--- src/rtl/nway_gate_pipe.sv ---
// Pipelined N-input reduction gate (AND/OR/XOR, optional invert) with a
// valid/ready handshake, global stall and a saturating count of delivered ones.
module nway_gate_pipe #(
  parameter int unsigned N_IN  = 3,
  parameter int unsigned CNT_W = 16
) (
  input  logic             clk,
  input  logic             rst,
  input  logic [N_IN-1:0]  in_vec,
  input  logic [2:0]       in_mode,
  input  logic             in_valid,
  output logic             in_ready,
  output logic             out_z,
  output logic             out_valid,
  input  logic             out_ready,
  output logic [CNT_W-1:0] hi_count
);

  localparam int unsigned LEVELS = (N_IN <= 1) ? 1 : $clog2(N_IN);
  localparam int unsigned PAD_W  = 1 << LEVELS;
  localparam int unsigned TREE_W = PAD_W - 1;
  localparam int unsigned MQ     = (LEVELS > 1) ? LEVELS - 1 : 1;

  // Two-input op selected by mode[1:0]; the reserved code behaves as OR.
  function automatic logic red2(input logic [1:0] op, input logic a, input logic b);
    case (op)
      2'b00:   red2 = a & b;
      2'b10:   red2 = a ^ b;
      default: red2 = a | b;
    endcase
  endfunction

  logic              adv;
  logic              accept;
  logic [PAD_W-1:0]  pad_vec;
  logic [TREE_W-1:0] tree_q, tree_d;
  logic [LEVELS-1:0] vld_q, vld_d;
  logic [MQ-1:0][2:0] mode_q, mode_d;
  logic [CNT_W-1:0]  cnt_q, cnt_d;

  assign out_valid = vld_q[LEVELS-1];
  assign out_z     = tree_q[TREE_W-1];
  assign hi_count  = cnt_q;
  assign adv       = out_ready | ~out_valid;
  assign in_ready  = adv & ~rst;
  assign accept    = in_valid & in_ready;

  // Unused upper operand slots take the identity element of the selected op.
  always_comb begin
    pad_vec            = {PAD_W{in_mode[1:0] == 2'b00}};
    pad_vec[N_IN-1:0]  = in_vec;
  end

  // Stage s holds PAD_W>>(s+1) bits packed into tree_q; the last stage is out_z.
  generate
    for (genvar s = 0; s < LEVELS; s++) begin : g_stg
      localparam int unsigned W   = PAD_W >> (s + 1);
      localparam int unsigned OFF = PAD_W - (PAD_W >> s);
      logic [2*W-1:0] src;
      logic [2:0]     src_mode;
      logic           src_vld;
      logic [W-1:0]   red;

      if (s == 0) begin : g_first
        assign src      = pad_vec;
        assign src_mode = in_mode;
        assign src_vld  = accept;
      end else begin : g_next
        localparam int unsigned SOFF = PAD_W - (PAD_W >> (s - 1));
        assign src      = tree_q[SOFF +: 2*W];
        assign src_mode = mode_q[s-1];
        assign src_vld  = vld_q[s-1];
      end

      for (genvar j = 0; j < W; j++) begin : g_red
        if (s == LEVELS - 1) begin : g_last
          assign red[j] = red2(src_mode[1:0], src[2*j], src[2*j+1]) ^ src_mode[2];
        end else begin : g_mid
          assign red[j] = red2(src_mode[1:0], src[2*j], src[2*j+1]);
        end
      end

      assign tree_d[OFF +: W] = adv ? red : tree_q[OFF +: W];
      assign vld_d[s]         = adv ? src_vld : vld_q[s];

      if (s < LEVELS - 1) begin : g_mode
        assign mode_d[s] = adv ? src_mode : mode_q[s];
      end
    end

    if (LEVELS == 1) begin : g_nomode
      assign mode_d = '0;
    end
  endgenerate

  // Saturating count of delivered results equal to 1.
  always_comb begin
    cnt_d = cnt_q;
    if (out_valid && out_ready && out_z && !(&cnt_q)) begin
      cnt_d = cnt_q + CNT_W'(1);
    end
  end

  always_ff @(posedge clk) begin
    if (rst) begin
      tree_q <= '0;
      vld_q  <= '0;
      mode_q <= '0;
      cnt_q  <= '0;
    end else begin
      tree_q <= tree_d;
      vld_q  <= vld_d;
      mode_q <= mode_d;
      cnt_q  <= cnt_d;
    end
  end

endmodule

--- config.mk ---
export PLATFORM = ihp-sg13g2
export DESIGN_NAME = nway_gate_pipe
export DESIGN_NICKNAME = d
export VERILOG_FILES = /design/src/rtl/nway_gate_pipe.sv
export SDC_FILE = /design/constraint.sdc
export NUM_CORES = 1
export LEC_CHECK = 0
export ABC_AREA = 1
export ABC_CLOCK_PERIOD_IN_PS = 3750
export BUFFER_PORTS_ARGS = -buffer_cell sg13g2_buf_2
export CAP_MARGIN = 20
export CORE_MARGIN = 18
export CORE_UTILIZATION = 59
export CTS_BUF_LIST = sg13g2_buf_8
export DETAILED_ROUTE_END_ITERATION = 8
export GPL_ROUTABILITY_DRIVEN = 0
export GPL_TIMING_DRIVEN = 0
export MAX_ROUTING_LAYER = Metal4
export PLACE_DENSITY = 0.95
export RECOVER_POWER = 50
export SLEW_MARGIN = 20
export SYNTH_ARGS = -nofsm -noshare
export SYNTH_HDL_FRONTEND = slang
export SYNTH_SLANG_ARGS = --single-unit
--- constraint.sdc ---
create_clock -name clk -period 3.75 [get_ports clk]
set_clock_uncertainty 0.15 [all_clocks]
set_input_delay 0.75 -clock clk [delete_from_list [all_inputs] [get_ports clk]]
set_output_delay 0.75 -clock clk [all_outputs]
set_load 0.05 [all_outputs]
--- ihp-sg13g2_excerpts/config.mk ---
# From ihp-sg13g2/config.mk (excerpt)
# The design's config.mk overrides what is set with ?=.
export DONT_USE_CELLS += \
sg13g2_lgcp_1 \
sg13g2_sighold \
sg13g2_slgcp_1 \
sg13g2_dfrbp_2
export CORE_MARGIN ?= 17.5
export PLACE_DENSITY ?= 0.65
export MIN_ROUTING_LAYER    ?= Metal2
export MAX_ROUTING_LAYER    ?= Metal5
--- ihp-sg13g2_excerpts/tech.lef ---
# From ihp-sg13g2/lef/sg13g2_tech.lef (excerpt)
LAYER Metal2
  TYPE ROUTING ;
  DIRECTION VERTICAL ;
  PITCH 0.48 ;
  WIDTH 0.20 ;
END Metal2
LAYER Metal3
  TYPE ROUTING ;
  DIRECTION HORIZONTAL ;
  PITCH 0.42 ;
  WIDTH 0.20 ;
END Metal3
LAYER Metal4
  TYPE ROUTING ;
  DIRECTION VERTICAL ;
  PITCH 0.48 ;
  WIDTH 0.20 ;
END Metal4
LAYER Metal5
  TYPE ROUTING ;
  DIRECTION HORIZONTAL ;
  PITCH 0.42 ;
  WIDTH 0.20 ;
END Metal5
# From ihp-sg13g2/lef/sg13g2_stdcell.lef (excerpt)
SITE CoreSite
  CLASS CORE ;
  SIZE 0.48 BY 3.78 ;
END CoreSite
--- ihp-sg13g2_excerpts/setRC.tcl ---
# From ihp-sg13g2/setRC.tcl (excerpt)
# kohm/um and pF/um, for estimates until the routed wires are extracted.
set_layer_rc -layer Metal2 -resistance 2.53519E-03 -capacitance 1.69121E-04
set_layer_rc -layer Metal3 -resistance 1.54329E-03 -capacitance 1.82832E-04
set_layer_rc -layer Metal4 -resistance 6.31424E-04 -capacitance 1.66454E-04
set_layer_rc -layer Metal5 -resistance 6.84051E-04 -capacitance 8.57431E-05
set_wire_rc -signal -resistance 2.07259E-03 -capacitance 1.73072E-04
set_wire_rc -clock -resistance 2.48603E-03 -capacitance 1.44812E-04
--- ihp-sg13g2_excerpts/cells.lib ---
/* An excerpt, not the whole library; the values are those that the flow read. It holds, for a
   selection of cell families, the type with the most instances after synthesis (run 1). Some cells
   of the worst setup path after layout (run 1) are included. Delay tables are given for some arcs
   of that path, cut to the rows and columns near its slews and loads. The other tables are samples,
   cut to their first index points. Other cells, attributes and tables are omitted. */
/* ihp-sg13g2/lib/sg13g2_stdcell_typ_1p20V_25C.lib */
library (sg13g2_stdcell_typ_1p20V_25C) {
  delay_model : table_lookup;
  capacitive_load_unit (1,pf);
  leakage_power_unit : "1pW";
  time_unit : "1ns";
  voltage_unit : "1V";
  nom_temperature : 25;
  nom_voltage : 1.2;
  operating_conditions (sg13g2_stdcell_typ_1p20V_25C) {
    process : 1;
    temperature : 25;
    voltage : 1.2;
  }
  lu_table_template (TIMING_DELAY_7x7ds1) {
    variable_1 : input_net_transition;
    variable_2 : total_output_net_capacitance;
  }
  power_lut_template (passive_POWER_7x1ds1) {
    variable_1 : input_transition_time;
  }
  cell (sg13g2_a21oi_1) {
    area : 9.072;
    cell_leakage_power : 114.477;
    pin (Y) {
      direction : "output";
      function : "!((A1*A2)+B1)";
    }
    pin (A1) {
      direction : "input";
      capacitance : 0.00301392;
    }
    pin (A2) {
      direction : "input";
      capacitance : 0.00304949;
    }
    pin (B1) {
      direction : "input";
      capacitance : 0.00287829;
    }
  }
  cell (sg13g2_buf_2) {
    area : 9.072;
    pin (X) {
      direction : "output";
      function : "A";
      timing () {
        related_pin : "A";
        timing_sense : positive_unate;
        timing_type : combinational;
        cell_rise (TIMING_DELAY_7x7ds1) {
          index_1 ("0.0186, 0.0966, 0.174, 0.3294");
          index_2 ("0.001, 0.0468, 0.078");
          values ( \
            "0.0560683, 0.126202, 0.169967", \
            "0.0935084, 0.164723, 0.20844", \
            "0.117733, 0.190429, 0.234213", \
            "0.152792, 0.229717, 0.272788" \
          );
        }
      }
    }
    pin (A) {
      direction : "input";
      capacitance : 0.00261926;
    }
  }
  cell (sg13g2_dfrbpq_1) {
    area : 48.9888;
    cell_leakage_power : 510.516;
    pin (Q) {
      direction : "output";
      function : "IQ";
    }
    pin (CLK) {
      direction : "input";
      capacitance : 0.00276968;
      internal_power () {
        rise_power (passive_POWER_7x1ds1) {
          index_1 ("0.0186, 0.0966, 0.174");
          values ( \
            "0.0110468, 0.0106605, 0.0106869" \
          );
        }
      }
    }
    pin (D) {
      direction : "input";
      capacitance : 0.00141962;
    }
    pin (RESET_B) {
      direction : "input";
      capacitance : 0.00508666;
    }
    ff (IQ,IQN) {
      clear : "RESET_B'";
      clocked_on : "CLK";
      next_state : "D";
    }
  }
  cell (sg13g2_inv_1) {
    area : 5.4432;
    cell_leakage_power : 63.0032;
    pin (Y) {
      direction : "output";
      function : "!(A)";
    }
    pin (A) {
      direction : "input";
      capacitance : 0.00286745;
    }
  }
  cell (sg13g2_nand2_1) {
    area : 7.2576;
    cell_leakage_power : 81.2456;
    pin (Y) {
      direction : "output";
      function : "!(A*B)";
    }
    pin (A) {
      direction : "input";
      capacitance : 0.00288593;
    }
    pin (B) {
      direction : "input";
      capacitance : 0.00297812;
    }
  }
  cell (sg13g2_nor2_1) {
    area : 7.2576;
    pin (Y) {
      direction : "output";
      function : "!(A+B)";
      timing () {
        related_pin : "A";
        timing_sense : negative_unate;
        timing_type : combinational;
        cell_fall (TIMING_DELAY_7x7ds1) {
          index_1 ("0.0186, 0.0966");
          index_2 ("0.001, 0.0234, 0.039");
          values ( \
            "0.025147, 0.0766595, 0.111257", \
            "0.0514367, 0.123247, 0.160424" \
          );
        }
      }
      timing () {
        related_pin : "B";
        timing_sense : negative_unate;
        timing_type : combinational;
        cell_rise (TIMING_DELAY_7x7ds1) {
          index_1 ("0.0186, 0.0966, 0.174");
          index_2 ("0.001, 0.0234, 0.039");
          values ( \
            "0.0354437, 0.167884, 0.257977", \
            "0.0583183, 0.203188, 0.293381", \
            "0.0706742, 0.236449, 0.327929" \
          );
        }
      }
    }
    pin (A) {
      direction : "input";
      capacitance : 0.00304068;
    }
    pin (B) {
      direction : "input";
      capacitance : 0.00291906;
    }
  }
}
-- Cells and area after synthesis (run 1), for the excerpt's cell types
- cells by type (cell ; number ; area of all instances (um^2)):
    inv_1 ; 26 ; 141.5
    nand2_1 ; 25 ; 181.4
    dfrbpq_1 ; 24 ; 1175.7
    a21oi_1 ; 14 ; 127.0
    nor2_1 ; 13 ; 94.3
    buf_2 ; 1 ; 9.1
    types not in the excerpt (17) ; 67 ; 709.4
    all cells ; 170 ; 2438.6

-- Cell delays on the worst setup path of the routed design (run 1)
With extracted wires. A load is pins plus wire; the timer also models wire resistance, so a delay can differ from the table's value at that load.
- path type: input to output
- arrival at the input port: 0.7500 ns
- arcs (cell ; timing arc ; edge in and out ; input wire delay (ns) ; input slew (ns) ; load (pF) ; arc delay (ns) ; output arrival (ns)):
    buf_2 ; A to X ; rise to rise ; 0.0000 ; 0.0001 ; 0.0071 ; 0.0565 ; 0.8066
    nor2_1 ; A to Y ; rise to fall ; 0.0000 ; 0.0253 ; 0.0065 ; 0.0404 ; 0.8471
    nor2_1 ; B to Y ; fall to rise ; 0.0000 ; 0.0308 ; 0.0279 ; 0.1993 ; 1.0464
    buf_2 ; A to X ; rise to rise ; 0.0004 ; 0.2405 ; 0.0523 ; 0.2144 ; 1.2612
- data arrival time: 1.2619 ns
- required time: 2.8500 ns
- setup slack: 1.5881 ns

==> results.toml, run 1 <==
[cts]
cts-resized-gates = 0
clock_tree.buffer_depth = 2
cts.root.buffer_cell = "sg13g2_buf_8"
cts_setup_buffers = 0
tritoncts_clock_tree = "done"
htreeDepth = 2
cts_inserted_buffers = 5
count_of_clock_tree_sinks = 24
worstSkewPairLatency_ps = 140
cts.reportedPaths.clkPinSlew_ps = 30
cts_hold_repair.buffers = 0

[power_and_ir_drop]
power.internal_mw = 0.461
power.switching_mw = 0.0807
power.share.clock = 0.290
power.share.switching = 0.149
irDropWorstVdd_uv = 1230
power_leakage_nw = 65.6
power.density_cell_area_nw_per_um2 = 182
seq_power_share = 0.658
relative_contribution_of_combinational_cells_to_total_power = 0.051

[floorplanning]
fp.dieArea_um2 = 10100
floorplan.rows = 16
ioPinCount = 29
nWellTaps = 0
dieWidth_um = 100
dieHeight_um = 100
fp.coreArea_um2 = 3860
initial_cell_density_of_the_core = 0.632

[cells_and_area]
fillCellCount = 193
multi_input_area_um2 = 1050
synthToLayoutAreaGrowth_pct = 22.1
net_count_reported_at_finish = 243
final_cell_area_um2 = 2980
num_antenna_cells = 0
post_layout_nonfiller_instances = 231
drive_above_1_share = 0.0996
register_cell_area_after_layout_um2 = 1180

[yosys]
yosys.cell_types.count = 23
netlist_area_um2 = 2440
post_synth_main_area_contributors = "sg13g2_dfrbpq_1 (48%), sg13g2_nand2_1 (7.4%), sg13g2_nand3_1 (7.1%)"
synth_cells = 170
ys_seq_elements = 24
post_synth_most_frequent_cells = "sg13g2_inv_1 (26), sg13g2_nand2_1 (25), sg13g2_dfrbpq_1 (24)"
synthFlopType = "sg13g2_dfrbpq_1"
post_synthesis_sequential_area_ratio = 0.482
synth_largest_area_cell = "sg13g2_dfrbpq_1"
synth_largest_type_area_fraction = 0.482
syn_area_per_cell_um2 = 14.3
yosys_warnings = 1
leading_cell_type_by_number_of_instances_after_synthesis = "sg13g2_inv_1"

[grt]
grt_first_pass_wirelength_um = 7110
number_of_antenna_violations_at_the_first_check_in_global_routing = 0
overall_routing_resource_usage = 0.0911
globalRoute.totalOverflow = 0
grt_start_max_net_pins = 9
grt_pass1_vias = 1179

[sta]
hold_viol = 0
final.period_utilization = 0.577
timing_worst_slew_pin_value_ps = 271
setup_violations = 0
rsz0062_at_grt = "no"
slew_headroom = 0.892
period_minus_slack_ps = 2160
achievable-frequency_mhz = 463
finalSetupTns_ps = 0
max_transition_viols_final = 0
fanout_violations = 0
whs_ps = 160
post_route_setup_slack_ps = 1590

[job]
cap_violations = 0

[worst_setup_path]
cp-end-kind = "primary output"
timing.critical_path.required_ps = 2850
worstPathArrival_ps = 1260
worst-path-max-fanout = 7
worst_setup_path_start_kind = "input port"
criticalPathCategory = "input port to primary output"

[route]
route.antenna.remaining_nets = 0
routed_wirelength_um = 4260
detail_route.iter0.violations = 67
via_per_inst = 5.27
detailedRoute.firstPassIterationCount = 4
post_drt_wl_per_cell_um = 18.4
vias = 1218
route.detailed.drc = 0

[place]
place.detailed.hpwl_um = 3470
place.port_buffers = 28
dpl-instance-area_um2 = 2900
placedCellCount = 226
dp_slack_ps = 1580

[outcome]
result_of_the_run = "finished, final reports clean"

[hold_path]
hold_path.class = "flop to flop"
==> layout by cell type (no fill, tap or decap), drive strengths merged <==
| master | Yosys | layout |
|---|---|---|
| nand4 | 3 | 3 |
| a21oi | 14 | 14 |
| nand2 | 27 | 27 |
| nand2b | 1 | 1 |
| inv | 27 | 27 |
| nand3b | 1 | 1 |
| nor2b | 6 | 6 |
| tiehi | 1 | 24 |
| xor2 | 1 | 1 |
| o21ai | 11 | 11 |
| dfrbpq | 24 | 24 |
| buf | 4 | 42 |
| xnor2 | 7 | 7 |
| nor2 | 13 | 13 |
| nor3 | 10 | 10 |
| nor4 | 1 | 1 |
| nand3 | 19 | 19 |
==> routing by layer <==
metal,share of wire,wire [µm],track usage,vias up
Metal1,-,-,-,671
Metal2,0.54,2320,0.175,512
Metal3,0.41,1760,0.0965,35
Metal4,0.042,178,0,0
Metal5,0,0,-,-
==> state kept, by name, indices dropped and copies added, names as in the netlist <==
register / flops
hi_count: 16
g_stg.src_mode: 3
tree_q: 3
vld_q: 2
==> logic make-up (layout without fill, tap and decap cells) <==
logic type,Yosys count,in the layout,share of synthesized area
buffers and inverters,31,69,0.0833
other,1,24,0.00298
xor gates and xnor gates,8,8,0.0476
DFF,24,24,0.482
and+or+nand+nor,81,81,0.291
AOI/OAI and AO/OA,25,25,0.0930
==> through the flow <==
step	utilization	power (mW)
finish	0.771	0.542
global route	0.771	0.557
CTS	0.781	0.546
detailed placement	0.750	0.388
global placement	0.741	0.386
floorplan	-	0.378
==> cell type report <==
cell class              count  share of cell area
repair buffers             33              0.0859
multi-input cells         114               0.353
tie cells                  24              0.0585
inverters                  27              0.0500
clock buffers               5              0.0396
flip-flops and latches     24               0.395
plain buffers               4              0.0177
==> power groups by stage <==
stage | clock network, mW | logic [mW] | registers, mW
detailed placement | 0 | 0.0282 | 0.360
floorplan | 0 | 0.0153 | 0.363
finish | 0.157 | 0.0278 | 0.357
global route | 0.169 | 0.0314 | 0.357
CTS | 0.161 | 0.0283 | 0.357
global placement | 0 | 0.0270 | 0.359
==> worst paths after layout <==
path                             startpoint           to  slack [ps]  depth (start not counted)
worst max-delay path              out_ready     in_ready        1590                          4
worst min register to register     vld_q[0]     vld_q[1]         160                          2
worst max register to register  hi_count[0]  hi_count[2]        1720                         12
worst min-delay path               vld_q[0]     vld_q[1]         160                          2
==> critical path: stages <==
cell and delay [ps]:
sg13g2_buf_2 60, sg13g2_nor2_1 40, sg13g2_nor2_1 200, sg13g2_buf_2 210
Note: power is estimated with default switching activity, not from simulation.
==> inputs of run 2 (changes only) <==
--- a/config.mk
+++ b/config.mk
@@ -6,17 +6,17 @@
 export NUM_CORES = 1
 export LEC_CHECK = 0
 export ABC_AREA = 1
-export ABC_CLOCK_PERIOD_IN_PS = 3750
+export ABC_CLOCK_PERIOD_IN_PS = 2000
 export BUFFER_PORTS_ARGS = -buffer_cell sg13g2_buf_2
 export CAP_MARGIN = 20
 export CORE_MARGIN = 18
-export CORE_UTILIZATION = 59
+export CORE_UTILIZATION = 57
 export CTS_BUF_LIST = sg13g2_buf_8
 export DETAILED_ROUTE_END_ITERATION = 8
 export GPL_ROUTABILITY_DRIVEN = 0
 export GPL_TIMING_DRIVEN = 0
 export MAX_ROUTING_LAYER = Metal4
-export PLACE_DENSITY = 0.95
+export PLACE_DENSITY = 0.92
 export RECOVER_POWER = 50
 export SLEW_MARGIN = 20
 export SYNTH_ARGS = -nofsm -noshare
==> constraint.sdc (replaced) <==
create_clock -name clk -period 2 [get_ports clk]
set_clock_uncertainty 0.15 [all_clocks]
set_input_delay 0.4 -clock clk [delete_from_list [all_inputs] [get_ports clk]]
set_output_delay 0.4 -clock clk [all_outputs]
set_load 0.05 [all_outputs]
==> results.toml, run 2 (same netlist as run 1, synthesis figures left out) <==
[worst_setup_path]
regToRegStartpoint = "hi_count[1]"
criticalPathCategory = "flop to flop"
worstPathArrival_ps = 1750
timing.critical_path.required_ps = 1870
rr_endpoint = "hi_count[2]"
reg_to_reg_slack_setup_ps = 120
worst-path-max-fanout = 8
worst_r2r_path_depth = 12
cp-end-kind = "flop"
worst_setup_path_start_kind = "flop"

[cells_and_area]
register_cell_area_after_layout_um2 = 1180
multi_input_area_um2 = 1050
largest_register_ff_count = 16
net_count_reported_at_finish = 249
mostFrequentLayoutCells = "sg13g2_buf_1 (30), sg13g2_inv_1 (26), sg13g2_nand2_1 (25)"
fillCellCount = 218
synthToLayoutAreaGrowth_pct = 24.1
num_antenna_cells = 0
layout.cells.most_common = "sg13g2_buf_1"
drive_above_1_share = 0.110

[route]
detail_route.iter0.violations = 71
route.metal3.wl_um = 1960
via_per_inst = 5.33
route.detailed.drc = 0
routed_wirelength_um = 4500
vias = 1264
route.antenna.remaining_nets = 0
metal2_length_um = 2300
routed-wl-metal4_um = 236
post_drt_wl_per_cell_um = 19.0
detailedRoute.firstPassIterationCount = 4

[floorplanning]
ioPinCount = 29
floorplan.rows = 17
nWellTaps = 0
fp.coreArea_um2 = 4160
dieHeight_um = 101
initial_cell_density_of_the_core = 0.586
dieWidth_um = 101
fp.dieArea_um2 = 10300

[cts]
tritoncts_clock_tree = "done"
count_of_clock_tree_sinks = 24
htreeDepth = 2
cts.root.buffer_cell = "sg13g2_buf_8"
worstSkewPairLatency_ps = 140
clock_tree.buffer_depth = 2
cts.reportedPaths.clkPinSlew_ps = 30
cts_inserted_buffers = 5

[outcome]
result_of_the_run = "finished, final reports clean"

[sta]
finalSetupTns_ps = 0
whs_ps = 158
slew_headroom = 0.882
achievable-frequency_mhz = 532
setup_violations = 0
hold_viol = 0
timing_worst_slew_pin_value_ps = 297
fanout_violations = 0
max_transition_viols_final = 0
period_minus_slack_ps = 1880
post_route_setup_slack_ps = 121
final.period_utilization = 0.940

[power_and_ir_drop]
power_leakage_nw = 80.6
irDropWorstVdd_uv = 3760
power.density_cell_area_nw_per_um2 = 336
power.total_mw = 1.02

[grt]
globalRoute.totalOverflow = 0
overall_routing_resource_usage = 0.0916
grt_first_pass_wirelength_um = 7680
number_of_antenna_violations_at_the_first_check_in_global_routing = 0
grt_pass1_vias = 1291
grt_start_max_net_pins = 9

[hold_path]
hold_path.class = "flop to flop"
whs_endpoint = "g_stg[1].src_mode[0]"
holdCritStartpoint = "g_stg[1].src_mode[0]"
number_of_cells_on_the_worst_hold_path = 2

[place]
place.port_buffers = 28
place.detailed.hpwl_um = 3400
dp_slack_ps = -32.5

[job]
cap_violations = 0
run 2: layout make-up:
| cell class | count | area share |
|---|---|---|
| sequential | 24 | 0.389 |
| multi-input combinational | 114 | 0.348 |
| timing repair buffer | 39 | 0.100 |
| tie | 24 | 0.0576 |
| inverter | 27 | 0.0492 |
| clock buffer | 5 | 0.0390 |
| buffer | 4 | 0.0174 |
run 2: where the power goes:
part	internal (mW)	total [mW]	switching (mW)
Combinational	0.0163	0.0527	0.0365
Clock	0.184	0.297	0.112
Sequential	0.664	0.669	0.00450
run 2: through the flow:
stage                     utilization  area, µm²  std cells
after global routing            0.727       3030        237
after floorplan                     -       2610        193
after CTS                       0.728       3030        233
after detailed placement        0.695       2900        226
after global placement          0.687       2860        221
final                           0.727       3030        237
run 2: worst max path at each step:
stage	from	end	slack (ps)	cells after the start
CTS	hi_count[0]	hi_count[2]	30	12
detailed placement	hi_count[0]	hi_count[2]	-30	12
finish	hi_count[1]	hi_count[2]	120	12
floorplan	hi_count[0]	hi_count[2]	340	10
global placement	out_ready	hi_count[14]	300	6
global route	hi_count[1]	hi_count[2]	-10	12
run 2: critical path, stage by stage, from the launching register on:
cell,delay (ps)
sg13g2_dfrbpq_1,220
sg13g2_nand3_1,160
sg13g2_nor3_2,150
sg13g2_nand4_1,200
sg13g2_nor3_2,140
sg13g2_nand4_1,140
sg13g2_buf_4,120
sg13g2_buf_2,130
sg13g2_buf_8,100
sg13g2_buf_2,110
sg13g2_nand3_1,60
sg13g2_nand2_2,40
sg13g2_nor2_1,60
run 2: repair_timing:
item | CTS | global route
gates resized for setup | 1 | 2
setup buffers | 2 | 4
setup endpoints to repair | 7 | 7
pin swaps | 3 | 4
hold buffers | 0 | 0
run 2: routing by layer:
layer | share of wire | track usage
Metal5 | 0 | -
Metal4 | 0.052 | 0.00235
Metal3 | 0.44 | 0.0957
Metal2 | 0.51 | 0.175
==> inputs of run 3 (changes only) <==
--- a/config.mk
+++ b/config.mk
@@ -5,12 +5,12 @@
 export SDC_FILE = /design/constraint.sdc
 export NUM_CORES = 1
 export LEC_CHECK = 0
-export ABC_AREA = 1
+export ABC_AREA = 0
 export ABC_CLOCK_PERIOD_IN_PS = 2000
 export BUFFER_PORTS_ARGS = -buffer_cell sg13g2_buf_2
 export CAP_MARGIN = 20
 export CORE_MARGIN = 18
-export CORE_UTILIZATION = 57
+export CORE_UTILIZATION = 56
 export CTS_BUF_LIST = sg13g2_buf_8
 export DETAILED_ROUTE_END_ITERATION = 8
 export GPL_ROUTABILITY_DRIVEN = 0
==> results.toml, run 3 <==
[outcome]
result_of_the_run = "finished, final reports clean"

[sta]
hold_viol = 0
achievable-frequency_mhz = 538
finalSetupTns_ps = 0
period_minus_slack_ps = 1860
rsz0062_at_grt = "no"
whs_ps = 138
setup_violations = 0
timing_worst_slew_pin_value_ps = 312
fanout_violations = 0
slew_headroom = 0.875
max_transition_viols_final = 0
final.period_utilization = 0.929

[route]
post_drt_wl_per_cell_um = 20.6
route.detailed.drc = 0
detailedRoute.firstPassIterationCount = 4
vias = 1145
detail_route.iter0.violations = 106
route.antenna.remaining_nets = 0
via_per_inst = 5.73
routed_wirelength_um = 4120

[yosys]
yosys.cell_types.count = 26
ys_seq_elements = 24
yosys_warnings = 1
post_synth_main_area_contributors = "sg13g2_dfrbpq_1 (51%), sg13g2_a21oi_1 (6.7%), sg13g2_nand2_1 (5.4%)"
synth_cells = 142
netlist_area_um2 = 2290
syn_area_per_cell_um2 = 16.1
leading_cell_type_by_number_of_instances_after_synthesis = "sg13g2_dfrbpq_1"
synthFlopType = "sg13g2_dfrbpq_1"
synth_largest_area_cell = "sg13g2_dfrbpq_1"
post_synth_most_frequent_cells = "sg13g2_dfrbpq_1 (24), sg13g2_a21oi_1 (17), sg13g2_nand2_1 (17)"
synth_largest_type_area_fraction = 0.513
post_synthesis_sequential_area_ratio = 0.513

[worst_setup_path]
worst_setup_path_start_kind = "input port"
crit_path_end = "in_ready"
timing.critical_path.required_ps = 1450
reg_to_reg_slack_setup_ps = 570
cp-end-kind = "primary output"
rr_endpoint = "hi_count[11]"
worstPathArrival_ps = 1310
criticalPathCategory = "input port to primary output"
critical_path_origin = "rst"
regToRegStartpoint = "hi_count[4]"
worst_r2r_path_depth = 5
worst-path-max-fanout = 8

[grt]
grt_first_pass_wirelength_um = 6830
grt_pass1_vias = 1093
overall_routing_resource_usage = 0.0901
number_of_antenna_violations_at_the_first_check_in_global_routing = 0
globalRoute.totalOverflow = 0
grt_start_max_net_pins = 9

[floorplanning]
ioPinCount = 29
dieHeight_um = 100
dieWidth_um = 100
fp.dieArea_um2 = 9990
initial_cell_density_of_the_core = 0.598
fp.coreArea_um2 = 3830
floorplan.rows = 16
nWellTaps = 0

[cells_and_area]
num_antenna_cells = 0
largest_register_ff_count = 16
mostFrequentLayoutCells = "sg13g2_dfrbpq_1 (24), sg13g2_tiehi (24), sg13g2_buf_1 (23)"
drive_above_1_share = 0.110
synthToLayoutAreaGrowth_pct = 22.6
final_core_utilization = 0.733
net_count_reported_at_finish = 212

[cts]
tritoncts_clock_tree = "done"
cts_inserted_buffers = 5
cts.reportedPaths.clkPinSlew_ps = 30
clock_tree.buffer_depth = 2
count_of_clock_tree_sinks = 24
htreeDepth = 2
cts.root.buffer_cell = "sg13g2_buf_8"
cts_setup_buffers = 0
worstSkewPairLatency_ps = 140
cts-resized-gates = 0
cts_hold_repair.buffers = 0

[power_and_ir_drop]
irDropWorstVdd_uv = 2800
power_leakage_nw = 74.3
power.density_cell_area_nw_per_um2 = 360

[hold_path]
hold_path.class = "flop to flop"

[place]
place.port_buffers = 28
place.detailed.hpwl_um = 3340

[job]
cap_violations = 0
[run 3: cell count changes in the layout (fill, tap and decap cells not counted), moves of 5 or more]
cell	change
sg13g2_buf_1	-7
sg13g2_nand2_1	-8
sg13g2_inv_1	-16
sg13g2_nand3_1	-16
sg13g2_xnor2_1	-5
[run 3: critical path, stage by stage]
cell and delay (ps):
sg13g2_buf_2 90, sg13g2_buf_1 100, sg13g2_buf_1 170, sg13g2_buf_1 150, sg13g2_buf_1 170, sg13g2_nor2_1 70
sg13g2_buf_2 150
[run 3: cell families after synthesis]
group	after synthesis	share of synthesized area
other	1	0.00317
multiplexers	3	0.0238
buffers and inverters	13	0.0364
XOR/XNOR	2	0.0127
flip-flops	24	0.513
AO/OA/AOI/OAI	27	0.112
AND/OR/NAND/NOR	72	0.299
[run 3: worst min path at each step]
stage                               startpoint                   end  slack [ps]  cells past startpoint
final                                 vld_q[0]              vld_q[1]         140                      2
after global routing      g_stg[1].src_mode[2]  g_stg[1].src_mode[2]         160                      2
after CTS                             vld_q[0]              vld_q[1]         140                      2
after detailed placement              vld_q[0]              vld_q[1]         130                      2
after global placement                vld_q[0]              vld_q[1]         130                      2
after floorplan                       vld_q[0]              vld_q[1]         120                      2
[run 3: metal layers]
| metal | vias up | wire length (µm) | track usage |
|---|---|---|---|
| Metal5 | - | 0 | - |
| Metal2 | 505 | 2480 | 0.194 |
| Metal4 | 0 | 110 | 0 |
| Metal3 | 32 | 1540 | 0.0798 |
| Metal1 | 608 | - | - |
[run 3: power by group]
group / total, mW / internal, mW / switching [mW]
Combinational: 0.0463 / 0.0154 / 0.0309
Clock: 0.296 / 0.184 / 0.112
Sequential: 0.668 / 0.662 / 0.00573
Total: 1.01 / 0.862 / 0.148
[run 3: through the flow]
step	instances	total power, mW	instance area (µm²)	worst slack [ps]
floorplan	165	0.702	2460	428
finish	200	1.01	2810	141
detailed placement	195	0.720	2730	134
global placement	193	0.717	2710	293
CTS	200	1.02	2840	132
global route	200	1.04	2810	33.1
[run 3: final cells by class]
cell class	instances	area, µm²
Buffer	3	29.0
Clock buffer	5	118
Fill cell	192	1020
Inverter	10	54.4
Multi-Input combinational cell	104	1030
Sequential cell	24	1180
Tie cell	24	174
Timing Repair Buffer	30	234
